--- src/rtl/cordic_scheduler_pkg.sv ---
// Shared settings for the CORDIC front-end: data width, kernel delay and the
// per-sample tag carried alongside the kernel pipeline.
package cordic_scheduler_pkg;

  localparam int unsigned SIZE_DATA      = 16;
  localparam int unsigned SIZE_SHIFT_REG = 4;
  localparam int unsigned KERNEL_LATENCY = SIZE_SHIFT_REG + 1;

  // Wide enough for the largest supported requester count (16).
  localparam int unsigned TAG_ID_W = 4;

  typedef struct packed {
    logic                valid;
    logic [TAG_ID_W-1:0] id;
  } cordic_tag_t;

endpackage

--- src/rtl/cordic_result_fifo.sv ---
// First-word-fall-through result FIFO with occupancy count; read data is
// forced to zero while empty so the result port idles at zero.
module cordic_result_fifo #(
  parameter  int unsigned WIDTH = 8,
  parameter  int unsigned DEPTH = 8,
  localparam int unsigned AW    = $clog2(DEPTH),
  localparam int unsigned CW    = AW + 1
) (
  input  logic             clk,
  input  logic             reset,
  input  logic             wr_i,
  input  logic [WIDTH-1:0] wdata_i,
  input  logic             rd_i,
  output logic [WIDTH-1:0] rdata_o,
  output logic             empty_o,
  output logic [CW-1:0]    count_o
);

  logic [WIDTH-1:0] mem_q [DEPTH];
  logic [AW-1:0]    wr_ptr_q, wr_ptr_d;
  logic [AW-1:0]    rd_ptr_q, rd_ptr_d;
  logic [CW-1:0]    count_q, count_d;
  logic             pop;
  logic             full;

  assign empty_o = (count_q == '0);
  assign full    = (count_q == CW'(DEPTH));
  assign pop     = rd_i & ~empty_o;
  assign count_o = count_q;
  assign rdata_o = empty_o ? '0 : mem_q[rd_ptr_q];

  always_comb begin
    wr_ptr_d = wr_ptr_q;
    rd_ptr_d = rd_ptr_q;
    count_d  = count_q;
    if (wr_i) wr_ptr_d = wr_ptr_q + AW'(1);
    if (pop)  rd_ptr_d = rd_ptr_q + AW'(1);
    if (wr_i && !pop)      count_d = count_q + CW'(1);
    else if (!wr_i && pop) count_d = count_q - CW'(1);
  end

  always_ff @(posedge clk) begin
    if (reset) begin
      wr_ptr_q <= '0;
      rd_ptr_q <= '0;
      count_q  <= '0;
    end else begin
      wr_ptr_q <= wr_ptr_d;
      rd_ptr_q <= rd_ptr_d;
      count_q  <= count_d;
    end
  end

  always_ff @(posedge clk) begin
    if (wr_i) mem_q[wr_ptr_q] <= wdata_i;
  end

  // Admission credits must make an unpopped write into a full FIFO impossible.
  a_no_overflow: assert property (@(posedge clk) disable iff (reset)
    !(wr_i && full && !rd_i));

endmodule

--- src/rtl/cordic_scheduler.sv ---
// Round-robin, credit-admitted front-end for the shared fixed-latency CORDIC
// kernel; returns results in grant order, tagged with the requester index.
module cordic_scheduler
  import cordic_scheduler_pkg::*;
#(
  parameter  int unsigned NUM_REQ    = 4,
  parameter  int unsigned FIFO_DEPTH = 8,
  localparam int unsigned ID_W       = $clog2(NUM_REQ)
) (
  input  logic                              clk,
  input  logic                              reset,
  input  logic [NUM_REQ-1:0]                req_valid_i,
  input  logic [NUM_REQ-1:0][SIZE_DATA-1:0] req_data_i,
  output logic [NUM_REQ-1:0]                req_ready_o,
  output logic [SIZE_DATA-1:0]              kern_input_data_o,
  output logic                              kern_enable_o,
  input  logic signed [SIZE_DATA-1:0]       kern_output_data_i,
  output logic                              res_valid_o,
  input  logic                              res_ready_i,
  output logic signed [SIZE_DATA-1:0]       res_data_o,
  output logic [ID_W-1:0]                   res_id_o,
  output logic                              busy_o
);

  localparam int unsigned L     = SIZE_SHIFT_REG;
  localparam int unsigned CNT_W = $clog2(FIFO_DEPTH) + 1;
  localparam int unsigned INF_W = $clog2(KERNEL_LATENCY + 1);
  localparam int unsigned FW    = SIZE_DATA + ID_W;

  cordic_tag_t      tag_q [KERNEL_LATENCY];
  cordic_tag_t      tag_d [KERNEL_LATENCY];
  logic [ID_W-1:0]  rr_ptr_q, rr_ptr_d;
  logic [INF_W-1:0] inflight_q, inflight_d;

  logic             grant_c;
  logic [ID_W-1:0]  grant_id;
  logic [ID_W-1:0]  cand;
  logic             credit_ok;
  logic             fifo_wr;
  logic             fifo_rd;
  logic             fifo_empty;
  logic [CNT_W-1:0] fifo_count;
  logic [FW-1:0]    fifo_wdata;
  logic [FW-1:0]    fifo_rdata;

  // Registered counts only: a pop this cycle frees its credit next cycle.
  assign credit_ok = (32'(inflight_q) + 32'(fifo_count)) < 32'(FIFO_DEPTH);

  // Round-robin search starting at rr_ptr; blocked during reset.
  always_comb begin
    grant_c           = 1'b0;
    grant_id          = '0;
    cand              = '0;
    req_ready_o       = '0;
    kern_input_data_o = '0;
    if (!reset && credit_ok) begin
      for (int unsigned k = 0; k < NUM_REQ; k++) begin
        cand = ID_W'((32'(rr_ptr_q) + k) % NUM_REQ);
        if (!grant_c && req_valid_i[cand]) begin
          grant_c  = 1'b1;
          grant_id = cand;
        end
      end
      if (grant_c) begin
        req_ready_o[grant_id] = 1'b1;
        kern_input_data_o     = req_data_i[grant_id];
      end
    end
  end

  assign fifo_wr       = tag_q[L].valid;
  assign fifo_wdata    = {kern_output_data_i, tag_q[L].id[ID_W-1:0]};
  assign kern_enable_o = tag_q[L-1].valid;

  always_comb begin
    tag_d[0].valid = grant_c;
    tag_d[0].id    = TAG_ID_W'(grant_id);
    for (int unsigned s = 1; s < KERNEL_LATENCY; s++) tag_d[s] = tag_q[s-1];

    rr_ptr_d = rr_ptr_q;
    if (grant_c)
      rr_ptr_d = (32'(grant_id) == NUM_REQ - 1) ? '0 : grant_id + ID_W'(1);

    inflight_d = inflight_q;
    if (grant_c && !fifo_wr)      inflight_d = inflight_q + INF_W'(1);
    else if (!grant_c && fifo_wr) inflight_d = inflight_q - INF_W'(1);
  end

  always_ff @(posedge clk) begin
    if (reset) begin
      for (int unsigned s = 0; s < KERNEL_LATENCY; s++) tag_q[s] <= '0;
      rr_ptr_q   <= '0;
      inflight_q <= '0;
    end else begin
      tag_q      <= tag_d;
      rr_ptr_q   <= rr_ptr_d;
      inflight_q <= inflight_d;
    end
  end

  assign fifo_rd = res_ready_i;

  cordic_result_fifo #(
    .WIDTH (FW),
    .DEPTH (FIFO_DEPTH)
  ) u_result_fifo (
    .clk     (clk),
    .reset   (reset),
    .wr_i    (fifo_wr),
    .wdata_i (fifo_wdata),
    .rd_i    (fifo_rd),
    .rdata_o (fifo_rdata),
    .empty_o (fifo_empty),
    .count_o (fifo_count)
  );

  assign res_valid_o = ~fifo_empty;
  assign res_data_o  = fifo_rdata[FW-1 -: SIZE_DATA];
  assign res_id_o    = fifo_rdata[ID_W-1:0];
  assign busy_o      = (inflight_q != '0) || !fifo_empty;

endmodule

--- config.mk ---
export PLATFORM = asap7
export DESIGN_NAME = cordic_scheduler
export DESIGN_NICKNAME = d
export VERILOG_FILES = /design/src/rtl/cordic_scheduler_pkg.sv /design/src/rtl/cordic_result_fifo.sv /design/src/rtl/cordic_scheduler.sv
export SDC_FILE = /design/constraint.sdc
export NUM_CORES = 1
export LEC_CHECK = 0
export BUFFER_PORTS_ARGS = -buffer_cell BUFx2_ASAP7_75t_R
export CELL_PAD_IN_SITES_DETAIL_PLACEMENT = 1
export CELL_PAD_IN_SITES_GLOBAL_PLACEMENT = 1
export CORE_ASPECT_RATIO = 1.2
export CORE_UTILIZATION = 47
export CORNER = TC
export CTS_BUF_LIST = BUFx8_ASAP7_75t_R
export CTS_CLUSTER_SIZE = 12
export DETAILED_ROUTE_END_ITERATION = 8
export PLACE_DENSITY_LB_ADDON = 0.05
export RECOVER_POWER = 50
export SLEW_MARGIN = 20
export SYNTH_ARGS = -nofsm -noshare
export SYNTH_HDL_FRONTEND = slang
export SYNTH_SLANG_ARGS = --single-unit
--- constraint.sdc ---
# times in ps, capacitances in fF
create_clock -name clk -period 370 [get_ports clk]
set_input_delay 55.5 -clock clk [delete_from_list [all_inputs] [get_ports clk]]
set_output_delay 55.5 -clock clk [all_outputs]
set_load 5 [all_outputs]
==> flow_summary.ini, run 1 <==
[detailed_routing]
avgRoutedWirePerCell_um = 2.30
viasPerCell = 7.13
drt_drc_violations_left = 0
vias = 9255
drt_iter0_markers = 271
drt.antenna.violating_nets = 0
drtPass1Iterations = 4
route.final.wire_length_um = 2980

[floorplanning]
initial_utilization_pct = 47.5
chipWidth_um = 17.0
rows = 66
die_area_um2 = 340
floorplan.core_area_um2 = 267
die_height_um = 20.0
floorplan.io_pins = 128

[power]
p_comb_share_pct = 48.1
switching_share_pct = 37.0
p_per_area_mw_per_mm2 = 14500
p_int_w = 0.00138
seqPwrFrac_pct = 31.6
power_frac_clock_pct = 20.3
vdd_ir_drop_max_uv = 5630
total_net_switching_power_w = 0.000809
leakagePower_nw = 150

[cells_and_area]
layout.core_utilization_pct = 56.5
multiInputGateArea_um2 = 65.7
layout.nets = 1241
layout.area.seq_um2 = 51.7
layout.filler_cells = 1948
insertedDiodeCount = 0
ratio_of_cells_with_drive_above_1_in_the_final_layout_pct = 34.2
relative_area_change_from_synthesis_to_final_layout_pct = 18.9
stdcell_count = 1298

[outcome]
run_status = complete, but fails checks
violations = setup timing

[clock_tree]
ctsRootBufferMaster = BUFx8_ASAP7_75t_R
path_clk_slew_ps = 21
clock_tree_from_tritoncts = built
htree_num_levels = 4
cts_buffer_depth = 2
cts_made_buffers = 17
clock_insertion_delay_at_the_later_pin_of_the_skew_report_ps = 67
cts_num_sinks = 177

[logic_synthesis]
synth_largest_area_cell = DFFHQNx1_ASAP7_75t_R
netlist-cell-type-count = 38
synthFlopType = DFFHQNx1_ASAP7_75t_R
yosysMostFrequentCell = DFFHQNx1_ASAP7_75t_R
syn-cell-area_um2 = 127
yosys-top-cells-area = DFFHQNx1_ASAP7_75t_R (41%), AO21x1_ASAP7_75t_R (11%), NOR2x1_ASAP7_75t_R (9.9%)
synth_seq_area_share_pct = 40.7
synth_fp_nets = 1109
synth_cells = 1021
synthesis.yosys.warnings = 1
post_synth.cell_area_avg_um2 = 0.124
postSynthRegisterBits = 177
yosys.area.top_type_share_pct = 40.7
synth_top_cells_by_count = DFFHQNx1_ASAP7_75t_R (177), AO21x1_ASAP7_75t_R (165), NOR2x1_ASAP7_75t_R (143)
ys_async_sr_fraction_pct = 0

[timing]
worstMarginPinSlew_ps = 192
fmax_mhz = 2600
period_share_pct = 104
final_critical_path_setup_slack_ps = -14.6
report.final.setup_viol = 35
fin_skew_ps = 5.38
final-hold-violation-count = 0
post-route-min-period_ps = 385
rsz0062_at_grt = yes
worst_hold_slack_ps = 19.9
finalMaxSlewViolations = 0
setup-tns-final_ps = -272
worst_slew_margin_pct = 39.9

[setup_path]
path_cells = BUFx6f -> BUFx12f -> OA211x2 -> OR3x1 -> AND3x1 -> BUFx3
crit_slowest_cell = DFFHQNx3_ASAP7_75t_R
cp-end-kind = output pin
worstRegToRegCells = 6
critical_path_peak_fanout = 28
kind_of_start_point_of_the_critical_path = flip-flop
worst_path_largest_cell_delay_ps = 85
critPathRequiredTime_ps = 315
critPathArrivalTime_ps = 329
timing.setup.critical_path_class = reg2out

[global_routing]
gr-usage-m4_pct = 3.86
gr-total-overflow = 0
grtUsagem3_pct = 22.5
gr-usage-m2_pct = 22.9
globalRoute.busiestLayer = M2
grt_start_max_net_pins = 37
gr-usage-all-layers_pct = 10.7
vias_in_the_first_global_route = 8962
grt_pass1_wl_um = 4600

[worst_hold_path]
min_path_cells = 2
holdCritPathClass = in2reg

[placed_design]
place.gp.congestion = 0.544
place.detailed.instances = 1230
numPortBuffers = 127
dpl.hpwl_um = 1750
pre_cts_setup_slack_ps = 15.5

[job]
drv_cap = 0
-- stage by stage --
stage	power, W	instance area [um^2]
6_report	0.00219	151
5_1_grt	0.00226	151
4_1_cts	0.00216	150
3_5_place_dp	0.00157	137
3_3_place_gp	0.00157	137
2_1_floorplan	0.00140	127
-- cells in the final DEF (no fill, tap or decap), types with 2 or more instances in the layout --
master	count
AND3x2_ASAP7_75t_R	2
AOI221x1_ASAP7_75t_R	2
BUFx4f_ASAP7_75t_R	3
OA211x2_ASAP7_75t_R	105
OR2x2_ASAP7_75t_R	5
BUFx2_ASAP7_75t_R	102
AO22x2_ASAP7_75t_R	12
CKINVDCx6p67_ASAP7_75t_R	4
OR3x1_ASAP7_75t_R	42
XOR2x2_ASAP7_75t_R	5
INVx5_ASAP7_75t_R	3
INVx6_ASAP7_75t_R	3
DFFHQNx1_ASAP7_75t_R	175
AND3x1_ASAP7_75t_R	30
BUFx3_ASAP7_75t_R	38
NAND2x2_ASAP7_75t_R	2
NAND2x1_ASAP7_75t_R	93
BUFx16f_ASAP7_75t_R	2
CKINVDCx8_ASAP7_75t_R	2
XNOR2x2_ASAP7_75t_R	4
INVx1_ASAP7_75t_R	95
AND2x4_ASAP7_75t_R	3
BUFx12f_ASAP7_75t_R	11
BUFx10_ASAP7_75t_R	2
NOR2x1_ASAP7_75t_R	143
AO22x1_ASAP7_75t_R	4
AO21x1_ASAP7_75t_R	165
BUFx8_ASAP7_75t_R	17
OA222x2_ASAP7_75t_R	2
AOI21x1_ASAP7_75t_R	4
NOR2x2_ASAP7_75t_R	4
AND4x1_ASAP7_75t_R	4
INVx8_ASAP7_75t_R	3
OAI21x1_ASAP7_75t_R	3
OA21x2_ASAP7_75t_R	19
OR4x1_ASAP7_75t_R	2
AND2x2_ASAP7_75t_R	11
BUFx6f_ASAP7_75t_R	26
-- repair_timing --
action / in CTS / in global routing
hold buffers: 0 / 0
endpoints found under the setup margin: 37 / 38
gates resized for setup: 118 / 21
cloned: 15 / 3
pin swaps: 23 / 9
setup buffers: 15 / 3
-- power groups by stage --
stage / Clock (W) / Sequential, W / Combinational, W
after floorplan: 0 / 0.000711 / 0.000687
after global placement: 0 / 0.000714 / 0.000856
after detailed placement: 0 / 0.000714 / 0.000859
after CTS: 0.000450 / 0.000690 / 0.00103
after global routing: 0.000467 / 0.000693 / 0.00110
final: 0.000445 / 0.000690 / 0.00105
-- worst paths after layout --
kind	from	end	slack, ps
min reg2reg	tag_d[11]	tag_d[6]	45
max	flip-flop	res_data_o[4]	-15
min	kern_output_data_i[2]	u_result_fifo.mem_q[5][4]	20
max reg2reg	fifo_wr	u_result_fifo.mem_q[3][14]	33
-- logic make-up after synthesis --
logic type | after synthesis | share of synthesized area (%)
XOR/XNOR | 9 | 1.14
AND/OR/NAND/NOR | 341 | 23.9
flip-flops | 177 | 40.7
buffers and inverters | 175 | 8.15
adder cells (fa/ha/maj) | 1 | 0.161
AO/OA/AOI/OAI | 318 | 25.9
-- critical path: cells and delay by family, from the launching register on --
family / cells / cell delay, ps
AOI/OAI and AO/OA: 1 / 34
and+or+nand+nor: 2 / 52
buffers and inverters: 3 / 83
DFF: 1 / 85
-- sequential cells by signal, indices dropped and copies added, names as in the netlist, named ones only --
name,flops
u_result_fifo.mem_q,144
tag_d,11
u_result_fifo.count_o,4
inflight_q,3
u_result_fifo.rd_ptr_q,3
u_result_fifo.wr_ptr_q,3
fifo_wdata,2
rr_ptr_q,2
fifo_wr,1
kern_enable_o,1
-- per-layer routing --
metal  wire length, um  part of all wire (%)
M2                1140                    38
M3                1510                    51
M4                 254                   8.5
M5                  79                   2.6
M6                   0                     0
M7                   0                     0
-- cell type report --
cell class	count	area share [%]
Sequential cell	177	34.3
Tap cell	132	2.55
Timing Repair Buffer	185	12.6
Multi-Input combinational cell	674	43.6
Clock inverter	15	2.08
Inverter	98	2.90
Clock buffer	17	1.97
(Power assumes the default switching activity.)
==> run 2, diff against run 1 <==
- MAX_ROUTING_LAYER: not set -> M5
==> run 2 against run 1 <==
Against the previous run:
- flip-flop and latch count did not move
- sequential share of layout area decreased by 0.76 points
- cell count is 0.77% higher
- hold slack better by 0.41 ps
- the run still ends with setup timing unresolved
==> flow_summary.ini, run 2 (same netlist as run 1, synthesis figures left out) <==
[outcome]
run_status = complete, but fails checks
violations = setup timing

[global_routing]
gr-usage-all-layers_pct = 14.1
gr-total-overflow = 0
vias_in_the_first_global_route = 8977
grt_start_max_net_pins = 58
grt_pass1_wl_um = 4650

[setup_path]
cp-end-kind = output pin
timing.rr.start = u_result_fifo.count_o[2]
critPathRequiredTime_ps = 315
worstRegToRegCells = 9
kind_of_start_point_of_the_critical_path = flip-flop
ff2ff_setup_slack_ps = 38
crit_slowest_cell = DFFHQNx1_ASAP7_75t_R
worst_path_largest_cell_delay_ps = 69
critical_path_peak_fanout = 8
critPathArrivalTime_ps = 330
path_cells = BUFx3 -> OR2x2 -> OA222x2 -> NOR2x2 -> AO22x1 -> BUFx3
reg_to_reg_critical_path_endpoint = u_result_fifo.count_o[2]
timing.setup.critical_path_class = reg2out
critical_path.most_common_cell = BUFx3_ASAP7_75t_R

[placed_design]
numPortBuffers = 127
post_detailed_placement_cell_area_um2 = 137
dpl.hpwl_um = 1740
pre_cts_setup_slack_ps = 15.4
place.gp.congestion = 0.582

[detailed_routing]
drtPass1Iterations = 3
drt.antenna.violating_nets = 0
drt_iter0_markers = 189
routed_wl_m4_um = 242
vias = 9456
drt_drc_violations_left = 0
wl_m3_um = 1550
wl_m2_um = 1210
avgRoutedWirePerCell_um = 2.36
viasPerCell = 7.23
route.final.wire_length_um = 3080

[timing]
worst_slew_margin_pct = 63.4
post-route-min-period_ps = 386
fin_skew_ps = 5.97
report.final.setup_viol = 36
final_critical_path_setup_slack_ps = -15.7
worst_hold_slack_ps = 20.3
rsz0062_at_grt = yes
worstMarginPinSlew_ps = 117
finalMaxSlewViolations = 0
final-hold-violation-count = 0
period_share_pct = 104
fmax_mhz = 2590

[cells_and_area]
multiInputGateArea_um2 = 66.1
insertedDiodeCount = 0
final_cell_area_um2 = 154
ratio_of_cells_with_drive_above_1_in_the_final_layout_pct = 35.5
layout.nets = 1251
layout.area.seq_um2 = 51.7
layout.core_utilization_pct = 57.8
mostFrequentLayoutCell = DFFHQNx1_ASAP7_75t_R
layout.filler_cells = 1935
layout_common_cells = DFFHQNx1_ASAP7_75t_R (175), AO21x1_ASAP7_75t_R (165), NOR2x1_ASAP7_75t_R (142)
largest_reg_flops = 144
registers.top_by_ff_count = u_result_fifo.mem_q
relative_area_change_from_synthesis_to_final_layout_pct = 21.6

[floorplanning]
rows = 66
floorplan.io_pins = 128
die_height_um = 20.0
initial_utilization_pct = 47.5
die_area_um2 = 340
floorplan.core_area_um2 = 267
chipWidth_um = 17.0

[worst_hold_path]
hp-start = kern_output_data_i[3]
min_path_cells = 2
holdCritPathClass = in2reg
hold-path-endpoint = u_result_fifo.mem_q[6][5]

[power]
report.power.total_w = 0.00225
p_per_area_mw_per_mm2 = 14600
leakagePower_nw = 156
vdd_ir_drop_max_uv = 5280

[clock_tree]
ctsRootBufferMaster = BUFx8_ASAP7_75t_R
clock_insertion_delay_at_the_later_pin_of_the_skew_report_ps = 67
clock_tree_from_tritoncts = built
htree_num_levels = 4
path_clk_slew_ps = 25
cts_made_buffers = 17
cts_num_sinks = 177
cts_buffer_depth = 2

[job]
drv_cap = 0
## run 2: repair_timing
action	in CTS	in global routing
gates resized for setup	133	33
pin swaps	29	27
setup buffers	18	4
hold buffers	0	0
setup endpoints to repair	37	37
cloned	17	7
## run 2: worst max-delay path, delay by kind of cell (launching register included)
kind / cells / cell delay [ps]
AOI/OAI and AO/OA: 2 / 88
DFF: 1 / 69
and+or+nand+nor: 2 / 52
buffers and inverters: 2 / 50
## run 2: how the worst max path moves through the flow
stage	startpoint	endpoint	slack (ps)	cells after the start
after floorplan	u_result_fifo.count_o[0]	kern_input_data_o[10]	49	6
after global placement	req_valid_i[1]	kern_input_data_o[13]	17	7
after detailed placement	req_valid_i[1]	kern_input_data_o[13]	15	7
after CTS	rr_ptr_q[0]	kern_input_data_o[3]	-15	6
after global routing	rr_ptr_q[1]	kern_input_data_o[3]	-24	7
final	rr_ptr_q[0]	kern_input_data_o[3]	-16	6
## run 2: final cells by class
cell class	count	share of cell area, %
timing repair buffer	195	13.8
multi-input combinational	674	42.9
clock buffer	17	1.93
tap	132	2.50
inverter	98	2.84
clock inverter	15	2.46
sequential	177	33.5
## run 2: report_power, final
part | switching, W | leakage, nW | internal (W)
Combinational | 0.000532 | 110 | 0.000578
Clock | 0.000257 | 6.58 | 0.000190
Sequential | 0.0000418 | 39.3 | 0.000648
## run 2: per-layer routing
layer	track usage [%]	up-vias	part of all wire, %
M1	-	3732	-
M4	3.57	82	7.9
M6	-	0	0
M2	23.4	5208	39
M7	-	-	0
M3	22.6	434	50
M5	3.04	0	2.7
## run 2: per-stage QoR
stage          std cells  TNS [ps]
6_report            1308      -299
5_1_grt             1308      -685
4_1_cts             1297      -282
3_5_place_dp        1230         0
3_3_place_gp        1230         0
2_1_floorplan       1021         0
